`config.mk`:
```
export PLATFORM = asap7
export DESIGN_NAME = id_ex_stage_flat
export DESIGN_NICKNAME = d
export VERILOG_FILES = /design/src/rtl/id_ex_stage_pkg.sv /design/src/rtl/id_ex_stage_if.sv /design/src/rtl/id_ex_stage_fwd_unit.sv /design/src/rtl/id_ex_stage.sv /design/src/flat_wrapper.sv
export SDC_FILE = /design/constraint.sdc
export NUM_CORES = 1
export LEC_CHECK = 0
export BUFFER_PORTS_ARGS = -buffer_cell BUFx2_ASAP7_75t_R
export CAP_MARGIN = 30
export CORE_AREA = 0.8 0.8 18.5 18.7
export CORNER = TC
export CTS_CLUSTER_DIAMETER = 15
export CTS_CLUSTER_SIZE = 8
export DETAILED_ROUTE_END_ITERATION = 6
export DIE_AREA = 0 0 19.3 19.5
export PLACE_DENSITY = 0.79
export SYNTH_ARGS = -nofsm -noshare
export SYNTH_HDL_FRONTEND = slang
export SYNTH_SLANG_ARGS = --single-unit
```
`constraint.sdc`:
```
# times in ps, capacitances in fF
create_clock -name clk -period 350 [get_ports clk]
set_clock_uncertainty 20 [all_clocks]
set_input_delay 70 -clock clk [delete_from_list [all_inputs] [get_ports clk]]
set_output_delay 70 -clock clk [all_outputs]
set_load 0.5 [all_outputs]
```
`src/rtl/id_ex_stage_pkg.sv`:
```
// Shared RISC-V definitions: ALU ops, forward selects and the ID/EX bundle.
// Imported by the ID/EX stage, its forwarding unit and its interface.
package riscv_definitions;

    localparam int RV_XLEN  = 32;
    localparam int RV_REG_W = 5;

    typedef enum logic [3:0] {
        ALU_ADD  = 4'd0,
        ALU_SUB  = 4'd1,
        ALU_SLL  = 4'd2,
        ALU_SLT  = 4'd3,
        ALU_SLTU = 4'd4,
        ALU_XOR  = 4'd5,
        ALU_SRL  = 4'd6,
        ALU_SRA  = 4'd7,
        ALU_OR   = 4'd8,
        ALU_AND  = 4'd9
    } alu_ops_t;

    typedef enum logic [1:0] {
        FWD_REG = 2'd0,
        FWD_MEM = 2'd1,
        FWD_WB  = 2'd2
    } fwd_sel_t;

    typedef struct packed {
        alu_ops_t              alu_op;
        logic [RV_XLEN-1:0]    pc;
        logic [RV_XLEN-1:0]    imm;
        logic [RV_REG_W-1:0]   rs1_addr;
        logic [RV_REG_W-1:0]   rs2_addr;
        logic [RV_XLEN-1:0]    rs1_data;
        logic [RV_XLEN-1:0]    rs2_data;
        logic                  use_pc;
        logic                  use_imm;
        logic [RV_REG_W-1:0]   rd_addr;
        logic                  reg_write;
    } id_ex_t;

endpackage

```
`src/rtl/id_ex_stage_if.sv`:
```
// Decode-side and ALU-side handshake bundle of the ID/EX stage.
// slave: the stage; master: whoever drives decode and consumes the ALU side.
interface id_ex_stage_if #(
    parameter int XLEN       = 32,
    parameter int REG_ADDR_W = 5
);
    import riscv_definitions::*;

    logic                  id_valid;
    logic                  id_ready;
    alu_ops_t              id_alu_op;
    logic [XLEN-1:0]       id_pc;
    logic [XLEN-1:0]       id_imm;
    logic [REG_ADDR_W-1:0] id_rs1_addr;
    logic [REG_ADDR_W-1:0] id_rs2_addr;
    logic [XLEN-1:0]       id_rs1_data;
    logic [XLEN-1:0]       id_rs2_data;
    logic                  id_use_pc;
    logic                  id_use_imm;
    logic [REG_ADDR_W-1:0] id_rd_addr;
    logic                  id_reg_write;

    logic                  ex_valid;
    logic                  ex_ready;
    logic [XLEN-1:0]       operand_a;
    logic [XLEN-1:0]       operand_b;
    alu_ops_t              alu_op;
    logic [XLEN-1:0]       ex_rs2_data;
    logic [XLEN-1:0]       ex_pc;
    logic [REG_ADDR_W-1:0] ex_rd_addr;
    logic                  ex_reg_write;
    fwd_sel_t              fwd_a_sel;
    fwd_sel_t              fwd_b_sel;

    modport slave (
        input  id_valid, id_alu_op, id_pc, id_imm,
        input  id_rs1_addr, id_rs2_addr,
        input  id_rs1_data, id_rs2_data,
        input  id_use_pc, id_use_imm,
        input  id_rd_addr, id_reg_write,
        input  ex_ready,
        output id_ready, ex_valid,
        output operand_a, operand_b, alu_op,
        output ex_rs2_data, ex_pc,
        output ex_rd_addr, ex_reg_write,
        output fwd_a_sel, fwd_b_sel
    );

    modport master (
        output id_valid, id_alu_op, id_pc, id_imm,
        output id_rs1_addr, id_rs2_addr,
        output id_rs1_data, id_rs2_data,
        output id_use_pc, id_use_imm,
        output id_rd_addr, id_reg_write,
        output ex_ready,
        input  id_ready, ex_valid,
        input  operand_a, operand_b, alu_op,
        input  ex_rs2_data, ex_pc,
        input  ex_rd_addr, ex_reg_write,
        input  fwd_a_sel, fwd_b_sel
    );

endinterface

```
`src/rtl/id_ex_stage_fwd_unit.sv`:
```
// Forwarding source select for one register operand.
// In: held rs index/data, EX/MEM and MEM/WB writers. Out: select, value.
module fwd_unit
    import riscv_definitions::*;
#(
    parameter int XLEN       = 32,
    parameter int REG_ADDR_W = 5
) (
    input  logic [REG_ADDR_W-1:0] rs_addr,
    input  logic [XLEN-1:0]       rs_data,
    input  logic                  mem_reg_write,
    input  logic [REG_ADDR_W-1:0] mem_rd_addr,
    input  logic [XLEN-1:0]       mem_result,
    input  logic                  wb_reg_write,
    input  logic [REG_ADDR_W-1:0] wb_rd_addr,
    input  logic [XLEN-1:0]       wb_result,
    output fwd_sel_t              sel,
    output logic [XLEN-1:0]       value
);

    logic rs_nz;
    logic mem_hit;
    logic wb_hit;

    always_comb begin
        rs_nz   = (rs_addr != '0);
        mem_hit = mem_reg_write && (mem_rd_addr == rs_addr) && rs_nz;
        wb_hit  = wb_reg_write && (wb_rd_addr == rs_addr) && rs_nz;

        // The younger producer (EX/MEM) wins over MEM/WB.
        sel = FWD_REG;
        if (mem_hit) begin
            sel = FWD_MEM;
        end else if (wb_hit) begin
            sel = FWD_WB;
        end

        // x0 reads as zero whatever the register file returned.
        value = rs_nz ? rs_data : '0;
        unique case (sel)
            FWD_MEM: value = mem_result;
            FWD_WB:  value = wb_result;
            default: ;
        endcase
    end

endmodule

```
`src/rtl/id_ex_stage.sv`:
```
// ID/EX pipeline register feeding the ALU, with RAW forwarding and flush.
// Ports: clk, reset (async low), flush, bus (slave), EX/MEM + MEM/WB writers.
module id_ex_stage
    import riscv_definitions::*;
#(
    parameter int XLEN       = 32,
    parameter int REG_ADDR_W = 5
) (
    input  logic                  clk,
    input  logic                  reset,
    input  logic                  flush,
    id_ex_stage_if.slave          bus,
    input  logic                  mem_reg_write,
    input  logic [REG_ADDR_W-1:0] mem_rd_addr,
    input  logic [XLEN-1:0]       mem_result,
    input  logic                  wb_reg_write,
    input  logic [REG_ADDR_W-1:0] wb_rd_addr,
    input  logic [XLEN-1:0]       wb_result
);

    id_ex_t          held_q, held_d;
    logic            ex_valid_q, ex_valid_d;
    logic            accept;
    logic            wb_nz;
    logic [XLEN-1:0] fwd_rs1, fwd_rs2;
    fwd_sel_t        sel_rs1, sel_rs2;

    assign bus.id_ready = !ex_valid_q || bus.ex_ready || flush;
    // A flushed input is taken off the bus but never lands.
    assign accept = bus.id_valid && bus.id_ready && !flush;
    assign wb_nz  = wb_reg_write && (wb_rd_addr != '0);

    always_comb begin
        held_d     = held_q;
        ex_valid_d = ex_valid_q;

        // Keep held sources current so a writeback during a stall is
        // not lost once it leaves the MEM/WB forward window.
        if (wb_nz && (wb_rd_addr == held_q.rs1_addr)) begin
            held_d.rs1_data = wb_result;
        end
        if (wb_nz && (wb_rd_addr == held_q.rs2_addr)) begin
            held_d.rs2_data = wb_result;
        end

        if (flush) begin
            ex_valid_d = 1'b0;
        end else if (accept) begin
            ex_valid_d       = 1'b1;
            held_d.alu_op    = bus.id_alu_op;
            held_d.pc        = bus.id_pc;
            held_d.imm       = bus.id_imm;
            held_d.rs1_addr  = bus.id_rs1_addr;
            held_d.rs2_addr  = bus.id_rs2_addr;
            held_d.rs1_data  = bus.id_rs1_data;
            held_d.rs2_data  = bus.id_rs2_data;
            held_d.use_pc    = bus.id_use_pc;
            held_d.use_imm   = bus.id_use_imm;
            held_d.rd_addr   = bus.id_rd_addr;
            held_d.reg_write = bus.id_reg_write;
        end else if (bus.ex_ready) begin
            ex_valid_d = 1'b0;
        end
    end

    // All-zero bundle decodes as ALU_ADD with x0 sources.
    always_ff @(posedge clk or negedge reset) begin
        if (!reset) begin
            ex_valid_q <= 1'b0;
            held_q     <= '0;
        end else begin
            ex_valid_q <= ex_valid_d;
            held_q     <= held_d;
        end
    end

    fwd_unit #(.XLEN(XLEN), .REG_ADDR_W(REG_ADDR_W)) u_fwd_rs1 (
        .rs_addr       (held_q.rs1_addr),
        .rs_data       (held_q.rs1_data),
        .mem_reg_write (mem_reg_write),
        .mem_rd_addr   (mem_rd_addr),
        .mem_result    (mem_result),
        .wb_reg_write  (wb_reg_write),
        .wb_rd_addr    (wb_rd_addr),
        .wb_result     (wb_result),
        .sel           (sel_rs1),
        .value         (fwd_rs1)
    );

    fwd_unit #(.XLEN(XLEN), .REG_ADDR_W(REG_ADDR_W)) u_fwd_rs2 (
        .rs_addr       (held_q.rs2_addr),
        .rs_data       (held_q.rs2_data),
        .mem_reg_write (mem_reg_write),
        .mem_rd_addr   (mem_rd_addr),
        .mem_result    (mem_result),
        .wb_reg_write  (wb_reg_write),
        .wb_rd_addr    (wb_rd_addr),
        .wb_result     (wb_result),
        .sel           (sel_rs2),
        .value         (fwd_rs2)
    );

    assign bus.ex_valid     = ex_valid_q;
    assign bus.alu_op       = held_q.alu_op;
    assign bus.operand_a    = held_q.use_pc ? held_q.pc : fwd_rs1;
    assign bus.operand_b    = held_q.use_imm ? held_q.imm : fwd_rs2;
    assign bus.ex_rs2_data  = fwd_rs2;
    assign bus.ex_pc        = held_q.pc;
    assign bus.ex_rd_addr   = held_q.rd_addr;
    assign bus.ex_reg_write = held_q.reg_write && ex_valid_q;
    assign bus.fwd_a_sel    = sel_rs1;
    assign bus.fwd_b_sel    = sel_rs2;

endmodule

```
`src/flat_wrapper.sv`:
```
// flat-port wrapper written by rule: the top's interface ports become plain ports
module id_ex_stage_flat import riscv_definitions::*;
#(
    parameter int XLEN       = 32,
    parameter int REG_ADDR_W = 5
)
  (clk, reset, flush, mem_reg_write, mem_rd_addr, mem_result, wb_reg_write, wb_rd_addr, wb_result, bus_id_valid, bus_id_alu_op, bus_id_pc, bus_id_imm, bus_id_rs1_addr, bus_id_rs2_addr, bus_id_rs1_data, bus_id_rs2_data, bus_id_use_pc, bus_id_use_imm, bus_id_rd_addr, bus_id_reg_write, bus_ex_ready, bus_id_ready, bus_ex_valid, bus_operand_a, bus_operand_b, bus_alu_op, bus_ex_rs2_data, bus_ex_pc, bus_ex_rd_addr, bus_ex_reg_write, bus_fwd_a_sel, bus_fwd_b_sel);
  id_ex_stage_if #(.XLEN(XLEN), .REG_ADDR_W(REG_ADDR_W)) bus_i ();
  input  logic clk;
  input  logic reset;
  input  logic flush;
  input  logic mem_reg_write;
  input  logic [REG_ADDR_W-1:0] mem_rd_addr;
  input  logic [XLEN-1:0] mem_result;
  input  logic wb_reg_write;
  input  logic [REG_ADDR_W-1:0] wb_rd_addr;
  input  logic [XLEN-1:0] wb_result;
  input wire logic [$bits(bus_i.id_valid)-1:0] bus_id_valid;
  input wire logic [$bits(bus_i.id_alu_op)-1:0] bus_id_alu_op;
  input wire logic [$bits(bus_i.id_pc)-1:0] bus_id_pc;
  input wire logic [$bits(bus_i.id_imm)-1:0] bus_id_imm;
  input wire logic [$bits(bus_i.id_rs1_addr)-1:0] bus_id_rs1_addr;
  input wire logic [$bits(bus_i.id_rs2_addr)-1:0] bus_id_rs2_addr;
  input wire logic [$bits(bus_i.id_rs1_data)-1:0] bus_id_rs1_data;
  input wire logic [$bits(bus_i.id_rs2_data)-1:0] bus_id_rs2_data;
  input wire logic [$bits(bus_i.id_use_pc)-1:0] bus_id_use_pc;
  input wire logic [$bits(bus_i.id_use_imm)-1:0] bus_id_use_imm;
  input wire logic [$bits(bus_i.id_rd_addr)-1:0] bus_id_rd_addr;
  input wire logic [$bits(bus_i.id_reg_write)-1:0] bus_id_reg_write;
  input wire logic [$bits(bus_i.ex_ready)-1:0] bus_ex_ready;
  output wire logic [$bits(bus_i.id_ready)-1:0] bus_id_ready;
  output wire logic [$bits(bus_i.ex_valid)-1:0] bus_ex_valid;
  output wire logic [$bits(bus_i.operand_a)-1:0] bus_operand_a;
  output wire logic [$bits(bus_i.operand_b)-1:0] bus_operand_b;
  output wire logic [$bits(bus_i.alu_op)-1:0] bus_alu_op;
  output wire logic [$bits(bus_i.ex_rs2_data)-1:0] bus_ex_rs2_data;
  output wire logic [$bits(bus_i.ex_pc)-1:0] bus_ex_pc;
  output wire logic [$bits(bus_i.ex_rd_addr)-1:0] bus_ex_rd_addr;
  output wire logic [$bits(bus_i.ex_reg_write)-1:0] bus_ex_reg_write;
  output wire logic [$bits(bus_i.fwd_a_sel)-1:0] bus_fwd_a_sel;
  output wire logic [$bits(bus_i.fwd_b_sel)-1:0] bus_fwd_b_sel;
  assign bus_i.id_valid = bus_id_valid;
  assign bus_i.id_alu_op = bus_id_alu_op;
  assign bus_i.id_pc = bus_id_pc;
  assign bus_i.id_imm = bus_id_imm;
  assign bus_i.id_rs1_addr = bus_id_rs1_addr;
  assign bus_i.id_rs2_addr = bus_id_rs2_addr;
  assign bus_i.id_rs1_data = bus_id_rs1_data;
  assign bus_i.id_rs2_data = bus_id_rs2_data;
  assign bus_i.id_use_pc = bus_id_use_pc;
  assign bus_i.id_use_imm = bus_id_use_imm;
  assign bus_i.id_rd_addr = bus_id_rd_addr;
  assign bus_i.id_reg_write = bus_id_reg_write;
  assign bus_i.ex_ready = bus_ex_ready;
  assign bus_id_ready = bus_i.id_ready;
  assign bus_ex_valid = bus_i.ex_valid;
  assign bus_operand_a = bus_i.operand_a;
  assign bus_operand_b = bus_i.operand_b;
  assign bus_alu_op = bus_i.alu_op;
  assign bus_ex_rs2_data = bus_i.ex_rs2_data;
  assign bus_ex_pc = bus_i.ex_pc;
  assign bus_ex_rd_addr = bus_i.ex_rd_addr;
  assign bus_ex_reg_write = bus_i.ex_reg_write;
  assign bus_fwd_a_sel = bus_i.fwd_a_sel;
  assign bus_fwd_b_sel = bus_i.fwd_b_sel;
  id_ex_stage #(.XLEN(XLEN), .REG_ADDR_W(REG_ADDR_W)) u_core (.clk(clk), .reset(reset), .flush(flush), .bus(bus_i), .mem_reg_write(mem_reg_write), .mem_rd_addr(mem_rd_addr), .mem_result(mem_result), .wb_reg_write(wb_reg_write), .wb_rd_addr(wb_rd_addr), .wb_result(wb_result));
endmodule
```
* Word-level counts from Yosys, hierarchy flattened
Cells that the tools add are included.
Word-level totals: bits of input ports 231, flip-flop bits (word level) 151, output and inout port bits 144, logic and storage cells 61
Operators by class: mux-type cells 17, equality and inequality tests 8, bitwise gates (word level) 1, reductions and logical operators 23
Operators with widths (number):
- two-way mux 32 bit | 6
- two-way mux 72 bit | 2
- case mux 32 bit (2 select lines) | 2
- == test 5 bit | 4
- nonzero test 5 bit | 3
- logical AND 1 bit | 14
- two-way mux 2 bit | 4
- == test 2 x 1 -> 1 bit, second input constant | 2
- == test 2 bit, second input constant | 2
- two-way mux 1 bit | 3
- nonzero test 3 bit | 1
- zero test 1 bit | 2
- logical OR 1 bit | 2
- AND reduction 2 bit | 1
- NOT 1 bit | 1

* Logic depth before layout (Yosys ltp)
Gate-level depths: netlist (run 1).
depth in word-level cells 8, depth in mapped cells 8, mapped depth without buffers 6

* Hierarchy
A second synthesis (run 1) with hierarchy kept.
Unflattened totals: cell total of the unflattened synthesis 1172, area total of the unflattened synthesis 150.961 µm²
By module, submodules not included:
- id_ex_stage | area an instance 125.767 µm², cells an instance 962, times used 1
- fwd_unit | area an instance 12.597 µm², cells an instance 105, times used 2

* Least setup slack after synthesis (run 1)
Ideal clock, no wire load.
kind flip-flop to output port, start register u_core.held_q[79] (netlist bit), end output port bus_operand_a[23], arrival 275.3 ps, cell stages (with the launch flop) 7, setup slack -15.3 ps, cells stage by stage DFFASRHQNx1 XNOR2x1 OR4x1 OR3x2 BUFx3 AO32x1 AO221x2
On the way: longest elaborated chain between the ends 8, elaborated cells between the ends (all ways) 14
Ends and longest elaborated chain:
- from (decl) | RTL line id_ex_stage.sv:21 | id_ex_t held_q, held_d;
- from (signal assigned) | RTL line id_ex_stage.sv:73 | held_q <= held_d;
- == test 5 bit | RTL line id_ex_stage_fwd_unit.sv:28 | wb_hit = wb_reg_write && (wb_rd_addr == rs_addr) && rs_nz;
- logical AND 1 bit (2 in a row) | RTL line id_ex_stage_fwd_unit.sv:28
- two-way mux 2 bit | RTL line id_ex_stage_fwd_unit.sv:34 | end else if (wb_hit) begin
- two-way mux 2 bit | RTL line id_ex_stage_fwd_unit.sv:32 | if (mem_hit) begin
- == test 2 bit / == test 2 x 1 -> 1 bit (equally long branches) | RTL line id_ex_stage_fwd_unit.sv:40 | unique case (sel)
- case mux 32 bit (2 select lines) (*) | RTL line id_ex_stage_fwd_unit.sv:40
- two-way mux 32 bit (*) | RTL line id_ex_stage.sv:105 | assign bus.operand_a = held_q.use_pc ? held_q.pc : fwd_rs1;
- to (decl) | RTL line flat_wrapper.sv:33 | output wire logic [$bits(bus_i.operand_a)-1:0] bus_operand_a;
Every way passes the cells marked *; elsewhere a longest branch is shown, timed or not.

* Final worst setup path (run 1)
start register u_core.held_q[77] (netlist bit), end output port bus_operand_a[11]
Same word-level chain as after synthesis.

==> key figures, run 1 <==
Floorplanning
  • Initial Util: a little under half
  • Die height: 19.50 µm
  • Die area: roughly 380 µm²
  • I/O Pins: 375
  • Core area: 314.7 µm²
  • Rows: 66
  • Die X-Extent: 19.30 µm

Timing
  • FMAX: 2013 MHz
  • Hold Fails Final Rpt: 0
  • WHS: 6.528 ps
  • Period utilization: 142.0%
  • Max-Slew Margin vs Limit: between 30% and 40%
  • # setup viols final: 100
  • RSZ-0062 raised after global routing: yes
  • Final Max Slew Viols: 0
  • Slew @ Worst Pin: 205.0 ps
  • Setup ws final: -146.9 ps
  • Final min period: about 500 ps

Clock network
  • Later-pin clock latency in the skew report: 88 ps
  • CTS max path bufs: 2
  • # clock sinks: 151
  • Clock Tree Root: BUFx4
  • TritonCTS buffer count: 17
  • Htree depth: 4
  • Reg clk slew, reported paths: 15 ps
  • CTS tree: built

Setup path
  • CP Class: reg -> out
  • Worst path required time: 260 ps
  • Crit. End Element: output port
  • CP arrival: around 410 ps
  • Worst-path fanout max: 6
  • Startpoint Class: flip-flop

Pwr
  • PwrDens: about 9500 mW/mm²
  • Worst VDD drop: 0.004148 V
  • P_leak: 165.3 nW

Synth
  • Synth Cell Area: 147.8 µm²
  • Synth Flop Type: DFFASRHQNx1
  • FF+latch count, synth: 151
  • Mapped Avg Cell Area: 0.1325 µm²
  • Yosys Warn Count: 1
  • Post-Synthesis Cells: ~1100
  • Post-synth ARST share: between 90% and 100%
  • Synth cell types: 34
  • Sequential area share after synthesis: 38.74%

Outcome
  • Violated checks: negative setup slack
  • Status: finished with violations

Global routing
  • Largest net degree at the start of global routing: 106
  • Total Routing Usage GR: 15.93%
  • Vias in the first global route: roughly 14000
  • Gr ovfl total: 0
  • First-pass GRT wire length: 7396 µm

Layout
  • Fraction of layout cells with a size suffix above 1: 52.82%
  • P&R area growth vs syn: 42.87%
  • Diode count: 0
  • # nets final: around 2100
  • Fillers: around 1500

Hold path
  • Hold WC Path Type: in -> reg

Placed design
  • I/O Buffers: 374
  • Setup WS pre-CTS: -58.15 ps
  • Gpl congestion: 0.7207
  • Detail Placement HPWL: roughly 3600 µm

Drt
  • DR vias/cell: 7.611
  • Overall routed net length: 5185 µm
  • Routed via count: 15200
  • Wire per inst: roughly 2.6 µm
  • Residual DRC count: 0
  • Drt first-iter violations: 637
  • DRT Pass-1 Iters: 5
  • Detail Route Antenna Nets: 0

Flow run
  • Max-capacitance violation count: 0
## synth_stat cells, types with 7 or more instances
| cell type | n | area share [%] |
|---|---|---|
| NOR2x1 | 114 | 6.7 |
| DFFASRHQNx1 | 151 | 39 |
| INVx1 | 111 | 3.3 |
| AO221x1 | 98 | 9.7 |
| AND2x2 | 44 | 2.6 |
| BUFx2 | 136 | 6.7 |
| AND3x1 | 98 | 5.8 |
| BUFx3 | 7 | 0.41 |
| AO21x2 | 9 | 0.62 |
| AO21x1 | 109 | 6.5 |
| XOR2x2 | 11 | 1.2 |
| AO221x2 | 30 | 3.3 |
| OA21x2 | 129 | 8.9 |
| AO32x1 | 32 | 2.5 |
## what timing repair did
action,in CTS,in global routing
endpoints found under the setup margin,100,118
resized for setup,96,35
setup buffers,17,3
pin swaps,22,7
hold endpoints to repair,167,57
cloned,8,0
hold buffers,193,57
## through the flow
stage	utilization (%)	setup TNS, ps	power, W	area [µm²]	cells
floorplan	-	-441.2	0.001161	154.8	1265
detailed placement	57.87	-4861	0.001425	182.1	1694
finish	67.08	-13743	0.002006	211.1	1997
global route	67.08	-15076	0.002062	211.1	1997
global placement	57.87	-4704	0.001419	182.1	1694
CTS	65.47	-13583	0.001969	206.0	1939
## flip-flops by register name (all words and copies together), names as in the netlist
| name | count |
|---|---|
| u_core.held_q | 109 |
| u_core.bus.ex_pc | 32 |
| u_core.bus.ex_rd_addr | 5 |
| u_core.bus.alu_op | 4 |
| u_core.bus.ex_valid | 1 |
## final cells by class
type	instances	area [µm²]	share of cell area, %
repair buffers	722	58.74	27.83
multi-input cells	702	74.85	35.46
well taps	132	3.849	1.823
clock inverters	2	0.1458	0.06907
clock buffers	25	4.651	2.203
inverters	112	5.001	2.369
flip-flops and latches	151	57.24	27.12
tie cells	151	6.605	3.129
## cells by family (layout without fill, tap and decap cells)
kind of cell / count (synthesis) / in the layout / share of synthesized area [%]
simple gates: 274 / 274 / 16.52
flops: 151 / 151 / 38.74
xor+xnor: 18 / 18 / 2.003
other cells: 1 / 151 / 0.02960
compound gates: 410 / 410 / 31.69
buf+inv: 261 / 861 / 11.02
## cells in the final DEF (no fill, tap or decap)
master,synthesis,routed
AND2x6,0,1
AOI21x1,1,1
AND2x2,44,42
BUFx10,0,23
AO221x2,30,30
BUFx2,136,543
AND5x1,2,2
AO22x1,1,1
OR3x2,1,1
AO21x1,109,109
DFFASRHQNx1,151,151
NAND3x2,1,1
NOR2x1,114,114
OA211x2,1,1
BUFx3,7,137
OR3x1,3,3
TIEHIx1,1,151
INVx3,0,2
BUFx8,0,3
XNOR2x2,2,2
XOR2x2,11,11
OR4x1,1,1
AND3x1,98,97
INVx8,0,1
AND3x4,0,4
AND4x2,1,2
AND2x4,0,1
BUFx6f,5,29
AO221x1,98,98
BUFx4,0,3
OA21x2,129,129
OR5x1,2,2
BUFx4f,1,2
XNOR2x1,5,5
INVx1,111,111
AO32x1,32,32
OR2x6,0,1
BUFx12f,0,7
AO21x2,9,9
NAND2x1,2,2
## routing by layer
metal	track usage, %	routed length [µm]
M3	31.53	2445
M7	0.1783	2
M5	5.105	253
M4	7.638	1026
M2	34.09	1456
M6	0	1
## report_power, final
part	internal [W]	total, W	switching, W
sequential	0.000549	0.000600	0.0000507
clock	0.000271	0.000462	0.000190
combinational	0.000545	0.000945	0.000399
## critical path: stages, from the launching register on
cell	delay, ps
DFFASRHQNx1	76
XNOR2x1	29
OR4x1	46
OR3x2	48
BUFx2	34
AO32x1	33
AO221x2	33
BUFx2	20
## worst paths after layout
check,start,to,slack [ps],depth (start not counted)
max,u_core.held_q[77],bus_operand_a[11],-147,7
max reg2reg,u_core.held_q[73],u_core.held_q[17],8,8
min reg2reg,u_core.bus.alu_op[0],u_core.bus.alu_op[0],50,2
max in group asynchronous,reset,u_core.bus.ex_pc[23],250,3
min in group asynchronous,reset,u_core.held_q[7],9,3
min,bus_id_rs1_data[6],u_core.held_q[46],7,3
Power figures use the tool's default switching activity.
==> run 2, diff against run 1 <==
--- a/config.mk
+++ b/config.mk
@@ -7,13 +7,13 @@
 export LEC_CHECK = 0
 export BUFFER_PORTS_ARGS = -buffer_cell BUFx2_ASAP7_75t_R
 export CAP_MARGIN = 30
-export CORE_AREA = 0.8 0.8 18.5 18.7
+export CORE_AREA = 0.8 0.8 20.2 20.4
 export CORNER = TC
 export CTS_CLUSTER_DIAMETER = 15
 export CTS_CLUSTER_SIZE = 8
 export DETAILED_ROUTE_END_ITERATION = 6
-export DIE_AREA = 0 0 19.3 19.5
-export PLACE_DENSITY = 0.79
+export DIE_AREA = 0 0 21 21.2
+export PLACE_DENSITY = 0.68
 export SYNTH_ARGS = -nofsm -noshare
 export SYNTH_HDL_FRONTEND = slang
 export SYNTH_SLANG_ARGS = --single-unit
==> key figures, run 2 (same netlist as run 1, synthesis figures left out) <==
Outcome
  • Status: finished with violations
  • Violated checks: negative setup slack

Pwr
  • Worst VDD drop: 0.003781 V
  • P_leak: between 150 and 200 nW
  • PwrDens: 9531 mW/mm²

Global routing
  • Largest net degree at the start of global routing: 73
  • First-pass GRT wire length: 7742 µm
  • Total Routing Usage GR: 14.20%
  • Vias in the first global route: 13619
  • Gr ovfl total: 0

Timing
  • FMAX: about 2000 MHz
  • TNS Setup: -13781 ps
  • Slew @ Worst Pin: between 150 and 200 ps
  • Setup ws final: -149.0 ps
  • Hold Fails Final Rpt: 0
  • # setup viols final: 100
  • Final min period: ~500 ps
  • RSZ-0062 raised after global routing: yes
  • Period utilization: 142.6%
  • WHS: 5.879 ps
  • Final Max Slew Viols: 0
  • Max-Slew Margin vs Limit: 50.55%

Drt
  • Routed via count: around 15000
  • Routed length on M3: 2612 µm
  • DRT Pass-1 Iters: 5
  • Detail Route Antenna Nets: 0
  • Drt first-iter violations: 482
  • DR vias/cell: between 7 and 8
  • Overall routed net length: 5415 µm
  • Residual DRC count: 0
  • M2 Wirelength: between 1500 and 2000 µm
  • M4 Wirelength: between 800 and 900 µm
  • Wire per inst: 2.685 µm

Floorplanning
  • Initial Util: 39.21%
  • I/O Pins: 375
  • Rows: 72
  • Die area: roughly 450 µm²
  • Die X-Extent: 21 µm
  • Core area: ~380 µm²
  • Die height: around 21 µm

Clock network
  • CTS tree: built
  • # clock sinks: 151
  • TritonCTS buffer count: 17
  • Later-pin clock latency in the skew report: 87 ps
  • CTS max path bufs: 2
  • Reg clk slew, reported paths: 16 ps
  • Htree depth: 4
  • Clock Tree Root: BUFx4

Setup path
  • Startpoint Class: flip-flop
  • Crit path from: u_core.held_q[78]
  • Setup crit end: bus_operand_a[1]
  • Worst reg2reg path depth: 7
  • CP Class: reg -> out
  • Worst reg2reg startpoint: u_core.held_q[78]
  • Crit. End Element: output port
  • R2R Path End: u_core.held_q[70]
  • Worst-path fanout max: 7
  • R2r setup slk: 5 ps
  • CP arrival: 409 ps
  • Worst path required time: 260 ps

Layout
  • Fraction of layout cells with a size suffix above 1: 53.23%
  • # nets final: 2092
  • P&R area growth vs syn: 43.97%
  • Final std cells w/o fill: 2017
  • Largest reg by FF count: u_core.held_q
  • Final instance area: 212.7 µm²
  • Largest register FFs: about 110
  • Highest-count cells in the layout ignoring fill and taps: BUFx2, DFFASRHQNx1, TIEHIx1
  • Diode count: 0
  • Most common cell after layout, fill and taps aside: BUFx2

Placed design
  • Dpl cells: 1700
  • I/O Buffers: 374
  • Detail Placement HPWL: roughly 3800 µm
  • Gpl congestion: 0.6000
  • Placed cell area: 182.0 µm²

Flow run
  • Max-capacitance violation count: 0

Hold path
  • Hold WC Path Type: in -> async
run 2: changes by cell type in the layout (fill, tap and decap cells not counted), moves of 3 or more:
cell and change:
BUFx2 +6, BUFx6f +7, BUFx10 -3, BUFx3 -7
run 2: cell type report:
| type | count | area, µm² |
|---|---|---|
| multi-input combinational | 704 | 75.64 |
| clock buffer | 26 | 4.724 |
| inverter | 112 | 5.016 |
| timing repair buffer | 724 | 58.89 |
| fill | 1973 | 164.1 |
| tap | 144 | 4.199 |
| clock inverter | 5 | 0.4082 |
| tie | 151 | 6.605 |
| sequential | 151 | 57.24 |
run 2: worst min-delay path by stage:
stage | to | slack [ps] | depth (start not counted)
4_1_cts | u_core.held_q[98] | 0.02 | 3
3_3_place_gp | u_core.bus.alu_op[2] | 50 | 2
5_1_grt | u_core.held_q[20] | 0.003 | 3
2_1_floorplan | u_core.bus.alu_op[0] | 29 | 0
3_5_place_dp | u_core.bus.ex_rd_addr[1] | 50 | 2
6_report | u_core.held_q[11] | 6 | 3
run 2: critical path, stage by stage (launching register included):
cell         delay, ps
DFFASRHQNx1         75
XNOR2x1             29
OR4x1               42
OR3x2               54
BUFx6f              29
AO32x1              35
AO221x2             36
BUFx3               19
run 2: power breakdown:
group	internal, W	switching, W
clock	0.000278	0.000204
sequential	0.000549	0.0000513
combinational	0.000545	0.000401
run 2: what timing repair did:
item	4_1_cts	5_1_grt
cloned	10	2
hold buffers	229	29
gates resized for setup	81	62
pin swaps	15	17
setup buffers	13	3
endpoints found under the hold margin	184	29
endpoints found under the setup margin	109	110
run 2: per-layer routing:
metal / GRT usage (%) / vias to the layer above
M1: - / 5285
M2: 31.08 / 8072
M3: 28.67 / 1500
M4: 5.614 / 230
M5: 4.290 / 2
M6: 0 / 0
M7: 0 / -
run 2: through the flow:
step	worst slack [ps]	power [W]	utilization [%]
2_1_floorplan	-14.16	0.001161	-
3_3_place_gp	-55.93	0.001428	48.29
3_5_place_dp	-57.06	0.001432	48.29
4_1_cts	-148.0	0.001997	55.30
5_1_grt	-159.5	0.002086	56.45
6_report	-149.0	0.002028	56.45
==> run 3, diff against run 2 <==
--- a/config.mk
+++ b/config.mk
@@ -7,13 +7,15 @@
 export LEC_CHECK = 0
 export BUFFER_PORTS_ARGS = -buffer_cell BUFx2_ASAP7_75t_R
 export CAP_MARGIN = 30
-export CORE_AREA = 0.8 0.8 20.2 20.4
+export CORE_AREA = 0.8 0.8 20.4 20.6
 export CORNER = TC
 export CTS_CLUSTER_DIAMETER = 15
 export CTS_CLUSTER_SIZE = 8
 export DETAILED_ROUTE_END_ITERATION = 6
-export DIE_AREA = 0 0 21 21.2
+export DIE_AREA = 0 0 21.2 21.4
 export PLACE_DENSITY = 0.68
 export SYNTH_ARGS = -nofsm -noshare
 export SYNTH_HDL_FRONTEND = slang
+export SYNTH_HIERARCHICAL = 1
+export SYNTH_MINIMUM_KEEP_SIZE = 0
 export SYNTH_SLANG_ARGS = --single-unit
==> key figures, run 3 <==
Outcome
  • Status: finished with violations
  • Violated checks: negative setup slack

Drt
  • Overall routed net length: 5128 µm
  • DR vias/cell: 7.241
  • Residual DRC count: 0
  • Drt first-iter violations: between 400 and 500
  • DRT Pass-1 Iters: 4
  • Routed via count: 14215
  • Wire per inst: 2.612 µm
  • Detail Route Antenna Nets: 0

Layout
  • Largest reg by FF count: u_core/held_q
  • Diode count: 0
  • Fraction of layout cells with a size suffix above 1: 50.91%
  • Final std cells w/o fill: 1963
  • P&R area growth vs syn: 36.85%
  • # nets final: 2035
  • Highest-count cells in the layout ignoring fill and taps: BUFx2, DFFASRHQNx1, TIEHIx1
  • Largest register FFs: 109
  • Most common cell after layout, fill and taps aside: BUFx2

Pwr
  • Seq pwr share: 30.7%
  • Clock network fraction of design power: ~25%
  • NetSw: ~0.00065 W
  • Worst VDD drop: 0.003456 V
  • P_leak: 163.5 nW
  • Combinational share of power: between 40% and 50%
  • Switching share of power: around a third
  • Internal Power: 0.001347 W
  • PwrDens: 9683 mW/mm²

Floorplanning
  • Rows: 73
  • Die X-Extent: 21.20 µm
  • I/O Pins: 375
  • Die area: 453.7 µm²
  • Initial Util: 39.18%
  • Core area: 385.3 µm²
  • Die height: ~21 µm

Setup path
  • Startpoint Class: flip-flop
  • Worst path required time: 260 ps
  • Worst-path fanout max: 8
  • Critical Path Max Stage Delay: roughly 63 ps
  • Worst path bufs/invs: 4
  • Crit path max-delay cell type: DFFASRHQNx1
  • CP Cell Sequence: INVx2 > OR5x1 > AND3x2 > NAND2x2 > BUFx3 > INVx5 > AO221x1 > OA21x2 > AO21x1 > BUFx2
  • CP arrival: 408 ps
  • Crit. End Element: output port
  • CP top delay family: simple AND/OR/NAND/NOR gates
  • CP Class: reg -> out

Placed design
  • Detail Placement HPWL: roughly 3600 µm
  • I/O Buffers: 374
  • Dpl cells: 1773
  • Gpl congestion: 0.6033

Clock network
  • CTS tree: built
  • CTS max path bufs: 2
  • Htree depth: 4
  • Clock Tree Root: BUFx4
  • Later-pin clock latency in the skew report: 89 ps
  • Reg clk slew, reported paths: about 17 ps
  • TritonCTS buffer count: 17
  • # clock sinks: 151

Global routing
  • Gr ovfl total: 0
  • Largest net degree at the start of global routing: 66
  • Vias in the first global route: between 10000 and 15000
  • First-pass GRT wire length: 7351 µm
  • Total Routing Usage GR: 13.14%

Synth
  • Post-synthesis simple-gate area fraction: 21.98%
  • Synth cell types: 32
  • Most numerous cell in the Yosys netlist: DFFASRHQNx1
  • Xor and xnor fraction of the mapped netlist area: between 2 and 3%
  • Post-synthesis adder-cell area fraction: 0%
  • Synth Cell Area: 151.0 µm²
  • Largest area contributor in the netlist: DFFASRHQNx1
  • Synth Flop Type: DFFASRHQNx1
  • Post-Synthesis Cells: 1172
  • Post-synth ARST share: 100.0%
  • Sequential area share after synthesis: around 38%
  • Post-synth top area share: a little under two fifths
  • Top cells by count, synth: DFFASRHQNx1, AO21x1, INVx1
  • Compound-gate portion of the synthesized area: approximately a quarter
  • FF+latch count, synth: 151
  • Mapped Avg Cell Area: 0.1288 µm²
  • Largest family of logic cells by synthesized area: compound AO/OA/AOI/OAI gates
  • Leading post-synthesis cells by cell area: DFFASRHQNx1, AO21x1, AO221x1, NOR2x1, BUFx2
  • Yosys Warn Count: 35

Hold path
  • Hold WC Path Type: in -> reg

Timing
  • Final Max Slew Viols: 0
  • Hold Fails Final Rpt: 0
  • Final min period: 498.0 ps
  • Max-Slew Margin vs Limit: 50.19%
  • Slew @ Worst Pin: 159.4 ps
  • RSZ-0062 raised after global routing: yes
  • # setup viols final: 100
  • WHS: 6.890 ps
  • FMAX: 2008 MHz
  • Period utilization: 142.3%
  • Setup ws final: -148.0 ps

Flow run
  • Max-capacitance violation count: 0
-- run 3: cell count changes after synthesis, sizes merged, moves of 13 or more --
cell   change
AO221     -62
AO32      -32
INV       +22
OA211     +64
AO21      +32
OR2       +63
OA21      -64
AND3      -99
NAND2     +65
OR4       +63
XNOR2     +13
-- run 3: logic make-up after synthesis --
logic type,count (synthesis)
simple gates,364
compound gates,358
buf+inv,274
flops,151
xor+xnor,24
other cells,1
-- run 3: worst paths after layout --
| check | startpoint | end | slack [ps] | cells after the start |
|---|---|---|---|---|
| worst max-delay path | u_core/held_q[81] | bus_operand_a[4] | -148 | 10 |
| worst min-delay path | flush | u_core/bus.ex_valid | 7 | 4 |
| worst max register to register | u_core/held_q[73] | u_core/held_q[39] | 14 | 7 |
| worst min register to register | u_core/bus.alu_op[3] | u_core/bus.alu_op[3] | 50 | 2 |
| max in group asynchronous | reset | u_core/bus.ex_rd_addr[0] | 208 | 4 |
| min in group asynchronous | reset | u_core/held_q[49] | 9 | 3 |
-- run 3: worst reg2reg max path, stage delays in order, from the launching register on --
cell and delay (ps):
DFFASRHQNx1 65, BUFx3 25, BUFx3 18, XNOR2x1 19, OR5x2 66, BUFx6f 32
OR4x2 47, OA211x2 36
-- run 3: cell type report --
type | instances | area (µm²)
fillers | 2033 | 178.7
multi-input cells | 746 | 76.57
flip-flops and latches | 151 | 57.24
repair buffers | 596 | 49.69
tie cells | 151 | 6.605
inverters | 134 | 6.153
clock buffers | 24 | 4.636
well taps | 146 | 4.257
repair inverters | 7 | 0.7436
clock inverters | 8 | 0.6853
-- run 3: timing repair --
action | 4_1_cts | 5_1_grt
hold buffers | 127 | 0
gates resized for setup | 117 | 28
endpoints found under the setup margin | 100 | 100
endpoints found under the hold margin | 123 | 0
gates cloned | 7 | 6
pin swaps | 5 | 14
setup buffers | 8 | 10
-- run 3: power by group through the flow --
| stage | sequential, W | combinational, W | clock, W |
|---|---|---|---|
| final | 0.000614 | 0.000888 | 0.000498 |
| after CTS | 0.000614 | 0.000876 | 0.000499 |
| after detailed placement | 0.000623 | 0.000804 | 0 |
| after global placement | 0.000622 | 0.000802 | 0 |
| after global routing | 0.000619 | 0.000926 | 0.000516 |
| after floorplan | 0.000616 | 0.000535 | 0 |
-- run 3: per-stage QoR --
step	setup TNS (ps)	power [W]	utilization, %	instance area, µm²	worst slack [ps]
after global routing	-14806	0.002061	53.62	206.6	-161.0
after global placement	-4600	0.001423	48.28	186.0	-55.58
after CTS	-13479	0.001988	53.05	204.4	-148.6
after detailed placement	-4751	0.001427	48.28	186.0	-55.83
final	-13442	0.002000	53.62	206.6	-148.0
after floorplan	-1578	0.001151	-	157.8	-24.89
-- run 3: layer usage --
metal	wire length, µm	up-vias	global-route usage [%]
M7	0	-	0
M6	0	0	0
M5	334	0	5.618
M4	712	296	5.000
M3	2248	1325	23.42
M2	1833	7514	31.13
M1	-	5080	-
